[config.mk]
export PLATFORM = asap7
export DESIGN_NAME = not16_core_flat
export DESIGN_NICKNAME = d
export VERILOG_FILES = /design/src/rtl/not16_core_if.sv /design/src/rtl/not16_core.sv /design/src/flat_wrapper.sv
export SDC_FILE = /design/constraint.sdc
export NUM_CORES = 1
export LEC_CHECK = 0
export ABC_AREA = 1
export BUFFER_PORTS_ARGS = -buffer_cell BUFx2_ASAP7_75t_R
export CORE_MARGIN = 2.5
export CORE_UTILIZATION = 53
export CORNER = TC
export DETAILED_ROUTE_END_ITERATION = 6
export GPL_ROUTABILITY_DRIVEN = 0
export HOLD_SLACK_MARGIN = 10.0
export PLACE_DENSITY = 0.82
export SLEW_MARGIN = 10
export SYNTH_ARGS = -nofsm -noshare
export SYNTH_HDL_FRONTEND = slang
export SYNTH_SLANG_ARGS = --single-unit
[constraint.sdc]
# times in ps, capacitances in fF
create_clock -name clk -period 280 [get_ports clk]
set_input_delay 0 -clock clk [delete_from_list [all_inputs] [get_ports clk]]
set_output_delay 0 -clock clk [all_outputs]
set_load 0.5 [all_outputs]
[src/rtl/not16_core_if.sv]
// rtl/not16_core_if.sv - valid/ready handshake bundle for the pipelined Not16 path
//
// Signals:
//   in_data/in_valid/in_ready    producer -> core operand stream
//   out_data/out_valid/out_ready core -> consumer result stream
// Modports:
//   master  the surrounding logic (drives operands, accepts results)
//   slave   the core itself
interface not16_core_if #(
    parameter int WIDTH = 16
) ();
    logic [WIDTH-1:0] in_data;
    logic             in_valid;
    logic             in_ready;
    logic [WIDTH-1:0] out_data;
    logic             out_valid;
    logic             out_ready;

    modport master (
        output in_data,
        output in_valid,
        input  in_ready,
        input  out_data,
        input  out_valid,
        output out_ready
    );

    modport slave (
        input  in_data,
        input  in_valid,
        output in_ready,
        output out_data,
        output out_valid,
        input  out_ready
    );
endinterface

[src/rtl/not16_core.sv]
// rtl/not16_core.sv - Hack Not16 gate: combinational inverter plus registered skid-buffered copy
//
// Ports:
//   clk    rising-edge clock, used by the handshake path only
//   rst_n  asynchronous active-low reset
//   in     combinational operand
//   out    ~in, purely combinational
//   hs     slave side of not16_core_if: in_data/in_valid/in_ready accept operands,
//          out_data/out_valid/out_ready return ~operand in arrival order
module not16_core #(
    parameter int WIDTH = 16
) (
    input  logic             clk,
    input  logic             rst_n,
    input  logic [WIDTH-1:0] in,
    output logic [WIDTH-1:0] out,
    not16_core_if.slave      hs
);

    // Zero-latency path, independent of clock and reset.
    assign out = ~in;

    // Occupancy of the 2-entry buffer doubles as the control state.
    typedef enum logic [1:0] {
        S_EMPTY = 2'd0,
        S_ONE   = 2'd1,
        S_FULL  = 2'd2
    } occ_e;

    occ_e             state_q;
    occ_e             state_d;
    logic [WIDTH-1:0] head_q;
    logic [WIDTH-1:0] skid_q;
    logic             head_load_in;
    logic             head_load_skid;
    logic             skid_load_in;
    logic             push;
    logic             pop;

    // Both handshake outputs come straight from the state register, so there is
    // no combinational path from out_ready to in_ready.
    assign hs.in_ready  = (state_q != S_FULL);
    assign hs.out_valid = (state_q != S_EMPTY);
    assign hs.out_data  = head_q;

    assign push = hs.in_valid & hs.in_ready;
    assign pop  = hs.out_valid & hs.out_ready;

    always_ff @(posedge clk or negedge rst_n) begin
        if (!rst_n) begin
            state_q <= S_EMPTY;
        end else begin
            state_q <= state_d;
        end
    end

    always_comb begin
        state_d        = state_q;
        head_load_in   = 1'b0;
        head_load_skid = 1'b0;
        skid_load_in   = 1'b0;
        case (state_q)
            S_EMPTY: begin
                if (push) begin
                    head_load_in = 1'b1;
                    state_d      = S_ONE;
                end
            end
            S_ONE: begin
                case ({push, pop})
                    2'b10: begin
                        // Head is still waiting, so the new beat parks in the skid slot.
                        skid_load_in = 1'b1;
                        state_d      = S_FULL;
                    end
                    2'b01: begin
                        state_d = S_EMPTY;
                    end
                    2'b11: begin
                        // Old head leaves on this edge; the new beat replaces it directly.
                        head_load_in = 1'b1;
                    end
                    default: begin
                        state_d = S_ONE;
                    end
                endcase
            end
            S_FULL: begin
                // No push is possible here; a pop promotes the skid entry.
                if (pop) begin
                    head_load_skid = 1'b1;
                    state_d        = S_ONE;
                end
            end
            default: begin
                state_d = S_EMPTY;
            end
        endcase
    end

    // Data is inverted on entry so the output register is the result directly.
    always_ff @(posedge clk or negedge rst_n) begin
        if (!rst_n) begin
            head_q <= '0;
            skid_q <= '0;
        end else begin
            if (head_load_in) begin
                head_q <= ~hs.in_data;
            end else if (head_load_skid) begin
                head_q <= skid_q;
            end
            if (skid_load_in) begin
                skid_q <= ~hs.in_data;
            end
        end
    end

endmodule

[src/flat_wrapper.sv]
// flat-port wrapper written by rule: the top's interface ports become plain ports
module not16_core_flat 
#(
    parameter int WIDTH = 16
)
  (clk, rst_n, in, out, hs_in_data, hs_in_valid, hs_in_ready, hs_out_data, hs_out_valid, hs_out_ready);
  not16_core_if #(.WIDTH(WIDTH)) hs_i ();
  input  logic clk;
  input  logic rst_n;
  input  logic [WIDTH-1:0] in;
  output logic [WIDTH-1:0] out;
  input wire logic [$bits(hs_i.in_data)-1:0] hs_in_data;
  input wire logic [$bits(hs_i.in_valid)-1:0] hs_in_valid;
  output wire logic [$bits(hs_i.in_ready)-1:0] hs_in_ready;
  output wire logic [$bits(hs_i.out_data)-1:0] hs_out_data;
  output wire logic [$bits(hs_i.out_valid)-1:0] hs_out_valid;
  input wire logic [$bits(hs_i.out_ready)-1:0] hs_out_ready;
  assign hs_i.in_data = hs_in_data;
  assign hs_i.in_valid = hs_in_valid;
  assign hs_in_ready = hs_i.in_ready;
  assign hs_out_data = hs_i.out_data;
  assign hs_out_valid = hs_i.out_valid;
  assign hs_i.out_ready = hs_out_ready;
  not16_core #(.WIDTH(WIDTH)) u_core (.clk(clk), .rst_n(rst_n), .in(in), .out(out), .hs(hs_i));
endmodule
-- Word-level counts from Yosys, hierarchy flattened
Index checks and enable logic that the tools add are counted.
- latch bits: 0
- flip-flop bits (word level): 34
- output and inout port bits: 34
- bits in read-only memories: 0
- RAM bits: 0
- memories kept: 0
- logic and storage cells: 33
- input port bits: 36
- magnitude comparators: 0
- reductions and logical operators: 4
- equal/unequal tests: 9
- shift-type cells: 0
- bitwise operators: 4
- multiplexer cells: 13
- add/sub/neg operators: 0
- div/mod/pow operators: 0
- multiply operators: 0
- operators with widths (kind ; count):
    two-way mux 16 bit ; 2
    inverter 16 bit ; 2
    one-hot mux 2 bit (3 select lines) ; 2
    equality test 2 bit, second input constant ; 3
    two-way mux 1 bit ; 6
    equality test 2 x 1 -> 1 bit, second input constant ; 2
    two-way mux 2 bit ; 2
    inequality test 2 x 1 -> 1 bit, second input constant ; 2
    inequality test 2 bit, second input constant ; 2
    nonzero test 2 bit ; 2
    AND reduction 3 bit ; 1
    AND 1 bit ; 2
    zero test 2 bit ; 1
    one-hot mux 1 bit (2 select lines) ; 1

-- Depth between registers and ports, before layout
Gate-level depths: netlist of run 1.
- word-level depth: 6
- depth in mapped cells: 7
- mapped depth without buffers: 5

-- Worst setup path after synthesis of run 1
OpenSTA, ideal clock, no wires.
- kind: register to register
- start point: reg u_core.state_q[0]
- end point: reg u_core.head_q[0], in the netlist u_core.hs.out_data[0]
- data arrival time: 235.9 ps
- setup slack: 21.4 ps
- path buffers: 2
- required time: 257.3 ps
- setup time: 22.7 ps
- clock period less this slack: 258.6 ps
- stages on the path, launching flop included: 8
- path through: DFFASRHQNx1 INVx2 NAND2x2 NAND2x2 AND2x4 BUFx12f BUFx12f OAI21x1
- cells in the longest elaborated chain, start to end: 6
- elaborated cells between the ends (all ways): 15
- those cells by class: eq/ne (4); mux (6); bitwise (2); reduce/logical (3)
- ends and longest elaborated chain (item ; RTL line ; RTL):
    start: declaration ; not16_core.sv:30 ; occ_e state_q;
    start signal: assignment ; not16_core.sv:53 ; state_q <= state_d;
    inequality test 2 bit / nonzero test 2 bit (equally long branches) ; not16_core.sv:42, not16_core.sv:43 ;
    AND 1 bit (on tied branches) ; not16_core.sv:46, not16_core.sv:47 ;
    equality test 2 bit ; not16_core.sv:70 ; case ({push, pop})
    two-way mux 1 bit ; not16_core.sv:70 ;
    one-hot mux 1 bit (2 select lines) ; not16_core.sv:62 ; case (state_q)
    two-way mux 16 bit / nonzero test 2 bit (equally long branches) ; -- ;
    end signal: assignment ; not16_core.sv:108 ; head_q <= ~hs.in_data;
    end signal: assignment ; not16_core.sv:110 ; head_q <= skid_q;
    end: declaration ; not16_core.sv:32 ; logic [WIDTH-1:0] head_q;
Parallel ways exist; a longest one is shown, timed or not.
A chain may end at the register's enable or synchronous reset.

-- Final worst setup path of run 1
- start point: reg u_core.state_q[1]
- end point: reg u_core.skid_q[5]
- cells in the longest elaborated chain, start to end: 5
- elaborated cells between the ends (all ways): 8
- those cells by class: eq/ne (3); mux (2); bitwise (2); reduce/logical (1)
- ends and longest elaborated chain (item ; RTL line ; RTL):
    inequality test 2 bit / nonzero test 2 bit (equally long branches) ; not16_core.sv:42, not16_core.sv:43 ;
    AND 1 bit (on tied branches) ; not16_core.sv:46, not16_core.sv:47 ;
    equality test 2 bit ; not16_core.sv:70 ;
    two-way mux 1 bit ; not16_core.sv:70 ;
    two-way mux 1 bit (*) ; not16_core.sv:62 ;
    end signal: assignment ; not16_core.sv:113 ; skid_q <= ~hs.in_data;
    end: declaration ; not16_core.sv:33 ; logic [WIDTH-1:0] skid_q;
Every way passes the cells marked *; elsewhere a longest branch is shown, timed or not.

==> key figures, run 1 <==
Power
  • Leakage power: 0.0285 µW
  • Clock power frac: 15.7%
  • Pwr dens: 13900 nW/µm²
  • Net Switching: 232 µW
  • Int Power: 389 µW
  • Net Sw Frac: 37.4%
  • Max IR drop VDD: 0.00358 V
  • Combinational Power Share: 47.0%
  • Sequential Power Share: 37.3%

Clock network
  • Resized cells post-CTS: 0
  • Clk Tree Root Cell: BUFx2
  • Clock latency on the worst-skew pair: 54 ps
  • Worst-case clock buffer depth: 2
  • CTS sink cnt: 34
  • CTS tree: done
  • CTS HTree Levels: 2
  • Reg clk slew, reported paths: 35 ps
  • TritonCTS buffer count: 5

STA
  • Worst slew pin tran: 151 ps
  • Setup violations, final: 0
  • Fmax: 3810 MHz
  • Min cycle time layout: 262 ps
  • WHS: 12.4 ps
  • Final hold vios: 0
  • Final worst path period share: 93.7%
  • Final Slew Violations: 0
  • RSZ-0062 raised after global routing: no
  • Clock skew: 5.74 ps
  • Setup TNS Final: 0 ps
  • Slew margin rel.: 52.9%

Placed design
  • Dpl hpwl: 549 µm
  • I/O Buffers: 69

Critical path
  • Worst path depth: 6
  • Worst-path fanout max: 25
  • Slowest cell delay on critical path: 77 ps
  • Reg2reg setup slack: 18 ps
  • Critical path class: reg2reg
  • Reg2Reg Launch Point: u_core.state_q[1]
  • Worst-path cell chain: AND2x2 > BUFx6f > NAND2x1 > BUFx3 > OAI21x1 > BUFx2
  • Critical path required time: 317 ps
  • Crit path max-delay family: buffers and inverters
  • CP endpoint kind: register
  • Crit path launch type: register
  • Slowest cell on crit path: DFFASRHQNx1
  • CP Buf/Inv Count: 3
  • Worst R2R End: u_core.skid_q[5]
  • Cells on worst reg2reg path: 6
  • Critical Path AT: 299 ps

Run status
  • Status: finished, final reports clean

Synthesis
  • Synthesized flop and latch total: 34
  • Cells after Synth: 209
  • Sequential area share after synthesis: 41.7%
  • Post-synth design cell area: 30.9 µm²
  • Synth warn: 1
  • Top post-synthesis cells by area: DFFASRHQNx1, OAI21x1, NAND3x1
  • Post-Syn Area per Cell: 0.148 µm²
  • Cell accounting for the most synthesized area: DFFASRHQNx1
  • Unique masters post-synth: 18
  • Synth top area share: 41.7%

Route
  • M2 WL: 277 µm
  • M3 wire len: 363 µm
  • WL M4: 76 µm
  • Antenna viol nets, final: 0
  • Pre-Repair DR Iteration Count: 4
  • Wirelength per Cell: 1.74 µm
  • Via density: 5.86
  • WL final: 771 µm
  • Via count: 2597
  • Starting DRT DRC Count: 67
  • DRC viols: 0

Global routing
  • Vias in the first global route: 2541
  • Total gr overflow: 0
  • Global-route wire length before repair: 1270 µm
  • Total Routing Usage GR: 6.00%
  • Largest net degree at the start of global routing: 35

Finish
  • # diodes: 0
  • Register area: 12.9 µm²
  • Share of cells above drive strength 1: 42.7%
  • Area growth from synthesis to layout: 44.7%
  • Filler cells: 264
  • Multi-input gate area in the final layout: 14.9 µm²
  • Nets@finish: 424

Die
  • Starting Density: 56.0%
  • Core area: 55.1 µm²
  • Rows: 27
  • Io pins: 70
  • Die height: 12.6 µm
  • Die W: 12.6 µm
  • Die ar.: 160 µm²

Min path
  • Hold Path Class: in2async

Run
  • Max_cap viols: 0
## cell usage in the layout, fill, tap and decap left out
master,count
AO21x1,16
BUFx8,1
NAND2x2,2
NAND2x1,5
INVx2,1
INVx1,34
OR3x1,1
OAI21x1,33
BUFx2,149
DFFASRHQNx1,34
BUFx10,1
NOR2x1,17
BUFx3,8
NOR3x1,16
AND2x2,1
TIEHIx1,34
AND2x4,1
AOI21x1,16
BUFx6f,2
NAND3x1,17
## registers in the layout, summed over array words and instances, names as in the netlist
name                count
u_core.state_q          2
u_core.hs.out_data     16
u_core.skid_q          16
## Yosys cell counts
library cell	number
NOR2x1	17
BUFx2	8
NAND2x2	2
INVx1	34
AO21x1	16
BUFx3	4
AND2x2	1
AOI21x1	16
AND2x4	1
DFFASRHQNx1	34
NAND3x1	17
BUFx12f	2
TIEHIx1	1
INVx2	1
NOR3x1	16
OAI21x1	33
OR3x1	1
NAND2x1	5
## routing by layer
metal	share of wire (%)	vias up	global-route usage (%)
M7	0	-	0
M6	0	0	0
M5	6.9	0	2.80
M4	9.9	47	2.43
M3	47	161	11.5
M2	36	1390	12.5
M1	-	999	-
## power groups by stage
stage / sequential [µW] / clock (µW) / combinational, µW
2_1_floorplan: 232 / 0 / 191
3_3_place_gp: 233 / 0 / 249
3_5_place_dp: 235 / 0 / 251
4_1_cts: 231 / 97.3 / 291
5_1_grt: 234 / 100 / 310
6_report: 231 / 97.4 / 292
## area by class of cell
| type | count | share of cell area, % |
|---|---|---|
| Multi-Input combinational cell | 125 | 33.5 |
| Sequential cell | 34 | 28.9 |
| Timing Repair Buffer | 153 | 25.6 |
| Tap cell | 54 | 3.52 |
| Inverter | 35 | 3.46 |
| Tie cell | 34 | 3.33 |
| Clock buffer | 8 | 1.83 |
## how the worst max path moves through the flow
| stage | start | to |
|---|---|---|
| floorplan | u_core.state_q[0] | u_core.hs.out_data[0] |
| global placement | u_core.state_q[0] | u_core.hs.out_data[10] |
| detailed placement | u_core.state_q[1] | u_core.skid_q[10] |
| CTS | u_core.state_q[1] | u_core.skid_q[4] |
| global route | u_core.state_q[1] | u_core.skid_q[6] |
| finish | u_core.state_q[1] | u_core.skid_q[5] |
## worst register-to-register path: cells and delay by family, from the launching register on
family / cells / stage delay [ps]
compound gates: 1 / 23
buf+inv: 3 / 94
flops: 1 / 77
simple gates: 2 / 55
## timing repair
action,in CTS,in global routing
endpoints found under the hold margin,68,0
setup buffers,0,0
hold buffers,74,0
## stage by stage
stage / area [µm²] / utilization (%) / total power [µW] / instances / setup slack (ps)
6_report: 44.7 / 81.1 / 621 / 443 / 17.6
5_1_grt: 44.7 / 81.1 / 644 / 443 / 12.2
4_1_cts: 44.7 / 81.1 / 619 / 443 / 25.0
3_5_place_dp: 38.5 / 69.8 / 487 / 361 / 41.8
3_3_place_gp: 38.5 / 69.8 / 482 / 361 / 42.0
2_1_floorplan: 32.3 / - / 422 / 242 / 21.4
## cell families (layout without fill, tap and decap cells)
kind of cell           after synthesis  in the layout  synth area share, %
AND/OR/NAND/NOR                     60             60                 25.4
other                                1             34                0.142
buffers and inverters               49            196                 9.73
flip-flops                          34             34                 41.7
AO/OA/AOI/OAI                       65             65                 23.0
Note: power is estimated with default switching activity, not from simulation.
==> run 2, diff against run 1 <==
--- a/config.mk
+++ b/config.mk
@@ -14,6 +14,7 @@
 export GPL_ROUTABILITY_DRIVEN = 0
 export HOLD_SLACK_MARGIN = 10.0
 export PLACE_DENSITY = 0.82
+export REMOVE_ABC_BUFFERS = 1
 export SLEW_MARGIN = 10
 export SYNTH_ARGS = -nofsm -noshare
 export SYNTH_HDL_FRONTEND = slang
==> run 2 against run 1 <==
  * Worst setup slack gained 9.1 ps
  * Largest cell class unchanged
  * Global-route usage shrank 0.059 points
  * Core utilization grew 0.079 points
  * Count of clock-buffer cells in the layout is the same
  * Sequential share of layout area is essentially flat
  * Routed wire length shrank 1.8%
  * Clock skew shrank 0.53 ps
  * Non-clock buffer count grew 1
  * Sequential cell count is the same
  * Register-to-register slack gained 9 ps
  * Hold slack gained 3.3 ps
==> key figures, run 2 (synthesized netlist as in run 1, its figures left out) <==
Run status
  • Status: finished, final reports clean

Finish
  • Core Util, Final: 81.1%
  • Register area: 12.9 µm²
  • Nets@finish: 425
  • Area growth from synthesis to layout: 44.8%
  • Most common cell after layout, fill and taps aside: BUFx2
  • Most frequent cells in the layout: BUFx2, INVx1, DFFASRHQNx1, TIEHIx1, OAI21x1
  • Non-Filler Instances: 444
  • Multi-input gate area in the final layout: 14.9 µm²
  • # diodes: 0
  • Filler cells: 269
  • Share of cells above drive strength 1: 42.8%

Route
  • Antenna viol nets, final: 0
  • Starting DRT DRC Count: 86
  • WL M4: 105 µm
  • Wirelength per Cell: 1.70 µm
  • WL final: 757 µm
  • Via count: 2495
  • Pre-Repair DR Iteration Count: 4
  • DRC viols: 0
  • M2 WL: 240 µm
  • M3 wire len: 371 µm
  • Via density: 5.62

Die
  • Starting Density: 56.0%
  • Die W: 12.6 µm
  • Die ar.: 160 µm²
  • Rows: 27
  • Die height: 12.6 µm
  • Io pins: 70
  • Core area: 55.1 µm²

Global routing
  • Total Routing Usage GR: 5.94%
  • Total gr overflow: 0
  • Global-route wire length before repair: 1240 µm
  • Largest net degree at the start of global routing: 35
  • Vias in the first global route: 2511

Clock network
  • CTS HTree Levels: 2
  • TritonCTS buffer count: 5
  • Clk Tree Root Cell: BUFx2
  • Worst-case clock buffer depth: 2
  • CTS tree: done
  • Postcts setup bufs: 0
  • Reg clk slew, reported paths: 33 ps
  • CTS sink cnt: 34
  • Clock latency on the worst-skew pair: 53 ps

Placed design
  • Placed cell count: 362
  • Dpl hpwl: 539 µm
  • I/O Buffers: 69

STA
  • Fmax: 3950 MHz
  • Clock skew: 5.21 ps
  • RSZ-0062 raised after global routing: no
  • Final worst path period share: 90.5%
  • Final hold vios: 0
  • Setup violations, final: 0
  • Final Slew Violations: 0
  • Slew margin rel.: 52.5%
  • Min cycle time layout: 253 ps
  • Worst slew pin tran: 152 ps
  • Setup TNS Final: 0 ps

Critical path
  • Critical path required time: 316 ps
  • Worst path depth: 6
  • Critical path class: reg2reg
  • Cells on worst reg2reg path: 6
  • Worst-path cell chain: INVx2 > NAND2x2 > BUFx3 > OR3x1 > BUFx2 > NAND2x1
  • Reg2Reg Launch Point: u_core.state_q[0]
  • Worst-path fanout max: 11
  • Crit path max-delay family: flip-flops
  • CP Buf/Inv Count: 3
  • Slowest cell delay on critical path: 88 ps
  • Setup crit start: u_core.state_q[0]
  • Crit path launch type: register
  • Critical Path AT: 290 ps
  • Slowest cell on crit path: DFFASRHQNx1
  • CP endpoint kind: register

Power
  • Final Power: 620 µW
  • Sequential Power Share: 37.2%
  • Net Sw Frac: 36.5%
  • Max IR drop VDD: 0.00376 V
  • Combinational Power Share: 46.5%
  • Int Power: 394 µW
  • Pwr dens: 13900 nW/µm²
  • Clock power frac: 16.3%
  • Net Switching: 226 µW
  • Leakage power: 0.0286 µW

Min path
  • Hold Path Class: in2async

Run
  • Max_cap viols: 0
[run 2: layer usage]
layer	vias to the layer above	part of all wire (%)	track usage, %
M7	-	0	0
M6	0	0	0
M5	0	5.3	2.15
M4	38	14	3.63
M3	152	49	12.3
M2	1304	32	10.9
M1	1001	-	-
[run 2: power by group through the flow]
stage | Sequential [µW] | Clock [µW] | Combinational (µW)
2_1_floorplan | 232 | 0 | 179
3_3_place_gp | 234 | 0 | 246
3_5_place_dp | 235 | 0 | 249
4_1_cts | 230 | 102 | 289
5_1_grt | 234 | 108 | 306
6_report | 230 | 101 | 288
[run 2: final timing paths]
kind,slack [ps],end
worst max-delay path,27,u_core.state_q[0]
worst min-delay path,16,u_core.hs.out_data[3]
worst max register to register,27,u_core.state_q[0]
worst min register to register,73,u_core.hs.out_data[7]
max in group asynchronous,226,u_core.hs.out_data[4]
min in group clk,16,u_core.skid_q[12]
[run 2: worst min-delay path: cells and delay by family]
| family | cells | cell delay [ps] |
|---|---|---|
| buffers and inverters | 4 | 111 |
[run 2: layout make-up]
class                           instances  share of cell area, %
Clock buffer                            8                   1.99
Timing Repair Buffer                  154                   25.5
Multi-Input combinational cell        125                   33.4
Inverter                               35                   3.46
Tap cell                               54                   3.52
Sequential cell                        34                   28.8
Tie cell                               34                   3.33
[run 2: through the flow]
step / hold slack (ps) / instance area (µm²) / setup WS, ps
after global placement: 15.7 / 38.4 / 43.9
after detailed placement: 16.0 / 38.4 / 41.0
after floorplan: -21.2 / 30.9 / -110
final: 15.7 / 44.7 / 26.7
after CTS: 15.0 / 44.7 / 28.9
after global routing: 14.0 / 44.7 / 18.3
[run 2: repair_timing]
action | 4_1_cts | 5_1_grt
resized for setup | 0 | 0
hold buffers | 74 | 0
hold endpoints to repair | 68 | 0
==> run 3, diff against run 2 <==
--- a/config.mk
+++ b/config.mk
@@ -7,6 +7,7 @@
 export LEC_CHECK = 0
 export ABC_AREA = 1
 export BUFFER_PORTS_ARGS = -buffer_cell BUFx2_ASAP7_75t_R
+export CORE_ASPECT_RATIO = 0.7
 export CORE_MARGIN = 2.5
 export CORE_UTILIZATION = 53
 export CORNER = TC
==> run 3 against run 2 <==
  * Sequential power hardly changed
  * Via count grew 3.6%
  * Hold slack worse by 0.45 ps
  * Critical path type unchanged
  * Sequential share of layout area rose by 0.22 points
  * Die area increased by 0.76%
  * Routed wire length up 2.4%
  * Critical endpoint is now u_core.skid_q[1]
  * Critical path depth is 1 lower
  * Largest cell class unchanged
==> key figures, run 3 (synthesized netlist as in run 1, its figures left out) <==
Run status
  • Status: finished, final reports clean

Die
  • Core area: 53.9 µm²
  • Die ar.: 161 µm²
  • Die W: 14.1 µm
  • Starting Density: 57.3%
  • Die height: 11.4 µm
  • Io pins: 70
  • Rows: 22

Clock network
  • CTS HTree Levels: 2
  • Reg clk slew, reported paths: 30 ps
  • Postcts setup bufs: 0
  • CTS sink cnt: 34
  • CTS tree: done
  • Clock latency on the worst-skew pair: 51 ps
  • TritonCTS buffer count: 5
  • Clk Tree Root Cell: BUFx2
  • Resized cells post-CTS: 0
  • Worst-case clock buffer depth: 2

Power
  • Max IR drop VDD: 0.00679 V
  • Final Power: 616 µW
  • Net Sw Frac: 36.9%
  • Sequential Power Share: 37.3%
  • Int Power: 389 µW
  • Pwr dens: 13900 nW/µm²
  • Net Switching: 227 µW
  • Combinational Power Share: 47.2%
  • Leakage power: 0.0286 µW
  • Clock power frac: 15.5%

Global routing
  • Vias in the first global route: 2528
  • Largest net degree at the start of global routing: 35
  • Total Routing Usage GR: 5.99%
  • Total gr overflow: 0
  • Global-route wire length before repair: 1240 µm

Finish
  • Most frequent cells in the layout: BUFx2, INVx1, DFFASRHQNx1, TIEHIx1, OAI21x1
  • Filler cells: 239
  • # diodes: 0
  • Most common cell after layout, fill and taps aside: BUFx2
  • Share of cells above drive strength 1: 42.7%
  • Area growth from synthesis to layout: 43.7%
  • Nets@finish: 424

Route
  • WL M4: 103 µm
  • Pre-Repair DR Iteration Count: 2
  • DRC viols: 0
  • M3 wire len: 392 µm
  • Starting DRT DRC Count: 38
  • Via density: 5.97
  • M2 WL: 221 µm
  • WL final: 775 µm
  • Antenna viol nets, final: 0
  • Wirelength per Cell: 1.79 µm
  • Via count: 2585

Critical path
  • Worst-path fanout max: 9
  • Critical path class: reg2reg
  • Crit path launch type: register
  • Reg2Reg Launch Point: u_core.state_q[1]
  • Critical path required time: 315 ps
  • Critical Path AT: 293 ps
  • Cells on worst reg2reg path: 5
  • Reg2reg setup slack: 22 ps
  • CP endpoint kind: register
  • Worst R2R End: u_core.skid_q[1]

STA
  • RSZ-0062 raised after global routing: no
  • Final hold vios: 0
  • Slew margin rel.: 53.1%
  • Clock skew: 4.19 ps
  • Setup violations, final: 0
  • Fmax: 3880 MHz
  • Setup TNS Final: 0 ps
  • Final worst path period share: 92.0%
  • Worst slew pin tran: 150 ps
  • Min cycle time layout: 258 ps
  • Final Slew Violations: 0

Placed design
  • Dpl hpwl: 532 µm
  • I/O Buffers: 69

Run
  • Max_cap viols: 0

Min path
  • Hold Path Class: in2async
-- run 3: worst max path at each step --
stage                      startpoint                endpoint  slack [ps]  cells past startpoint
floorplan           u_core.state_q[0]       u_core.state_q[1]        -110                      3
global placement    u_core.state_q[1]  u_core.hs.out_data[14]          38                      5
detailed placement  u_core.state_q[1]  u_core.hs.out_data[13]          35                      5
CTS                 u_core.state_q[1]        u_core.skid_q[9]          24                      5
global route        u_core.state_q[1]       u_core.state_q[1]          17                      5
finish              u_core.state_q[1]        u_core.skid_q[1]          22                      5
-- run 3: timing repair --
item                                   CTS  global route
setup endpoints to repair                0             0
hold buffers                            74             0
endpoints found under the hold margin   68             0
-- run 3: final cells by class --
type / instances / area, µm² / area share (%)
multi-input combinational: 125 / 14.9 / 33.7
sequential: 34 / 12.9 / 29.0
timing repair buffer: 153 / 11.4 / 25.7
inverter: 35 / 1.55 / 3.48
tie: 34 / 1.49 / 3.35
tap: 44 / 1.28 / 2.89
clock buffer: 8 / 0.816 / 1.84
-- run 3: per-stage QoR --
stage	cell area [µm²]	utilization, %	worst slack (ps)	instances	hold WS (ps)
after floorplan	30.9	-	-110	228	-21.2
after global placement	38.2	70.8	38.3	351	15.9
after detailed placement	38.2	70.8	35.1	351	16.2
final	44.4	82.4	22.3	433	15.2
after global routing	44.4	82.4	16.6	433	14.0
after CTS	44.4	82.4	24.4	433	15.5
-- run 3: worst max-delay path, stage by stage, from the launching register on --
cell and delay (ps):
DFFASRHQNx1 75, AND2x2 42, NAND2x1 48, BUFx6f 41
OAI21x1 15, BUFx2 20
-- run 3: routing by layer --
layer | up-vias | share of wire, % | GRT usage (%)
M7 | - | 0 | 0
M6 | 0 | 0 | 0
M5 | 0 | 7.4 | 2.42
M4 | 55 | 13 | 3.00
M3 | 207 | 51 | 12.9
M2 | 1324 | 29 | 10.8
M1 | 999 | - | -
-- run 3: power by group through the flow --
stage | clock, µW | sequential, µW | combinational [µW]
2_1_floorplan | 0 | 232 | 179
3_3_place_gp | 0 | 233 | 249
3_5_place_dp | 0 | 234 | 252
4_1_cts | 96.1 | 229 | 292
5_1_grt | 100 | 233 | 309
6_report | 95.3 | 230 | 291
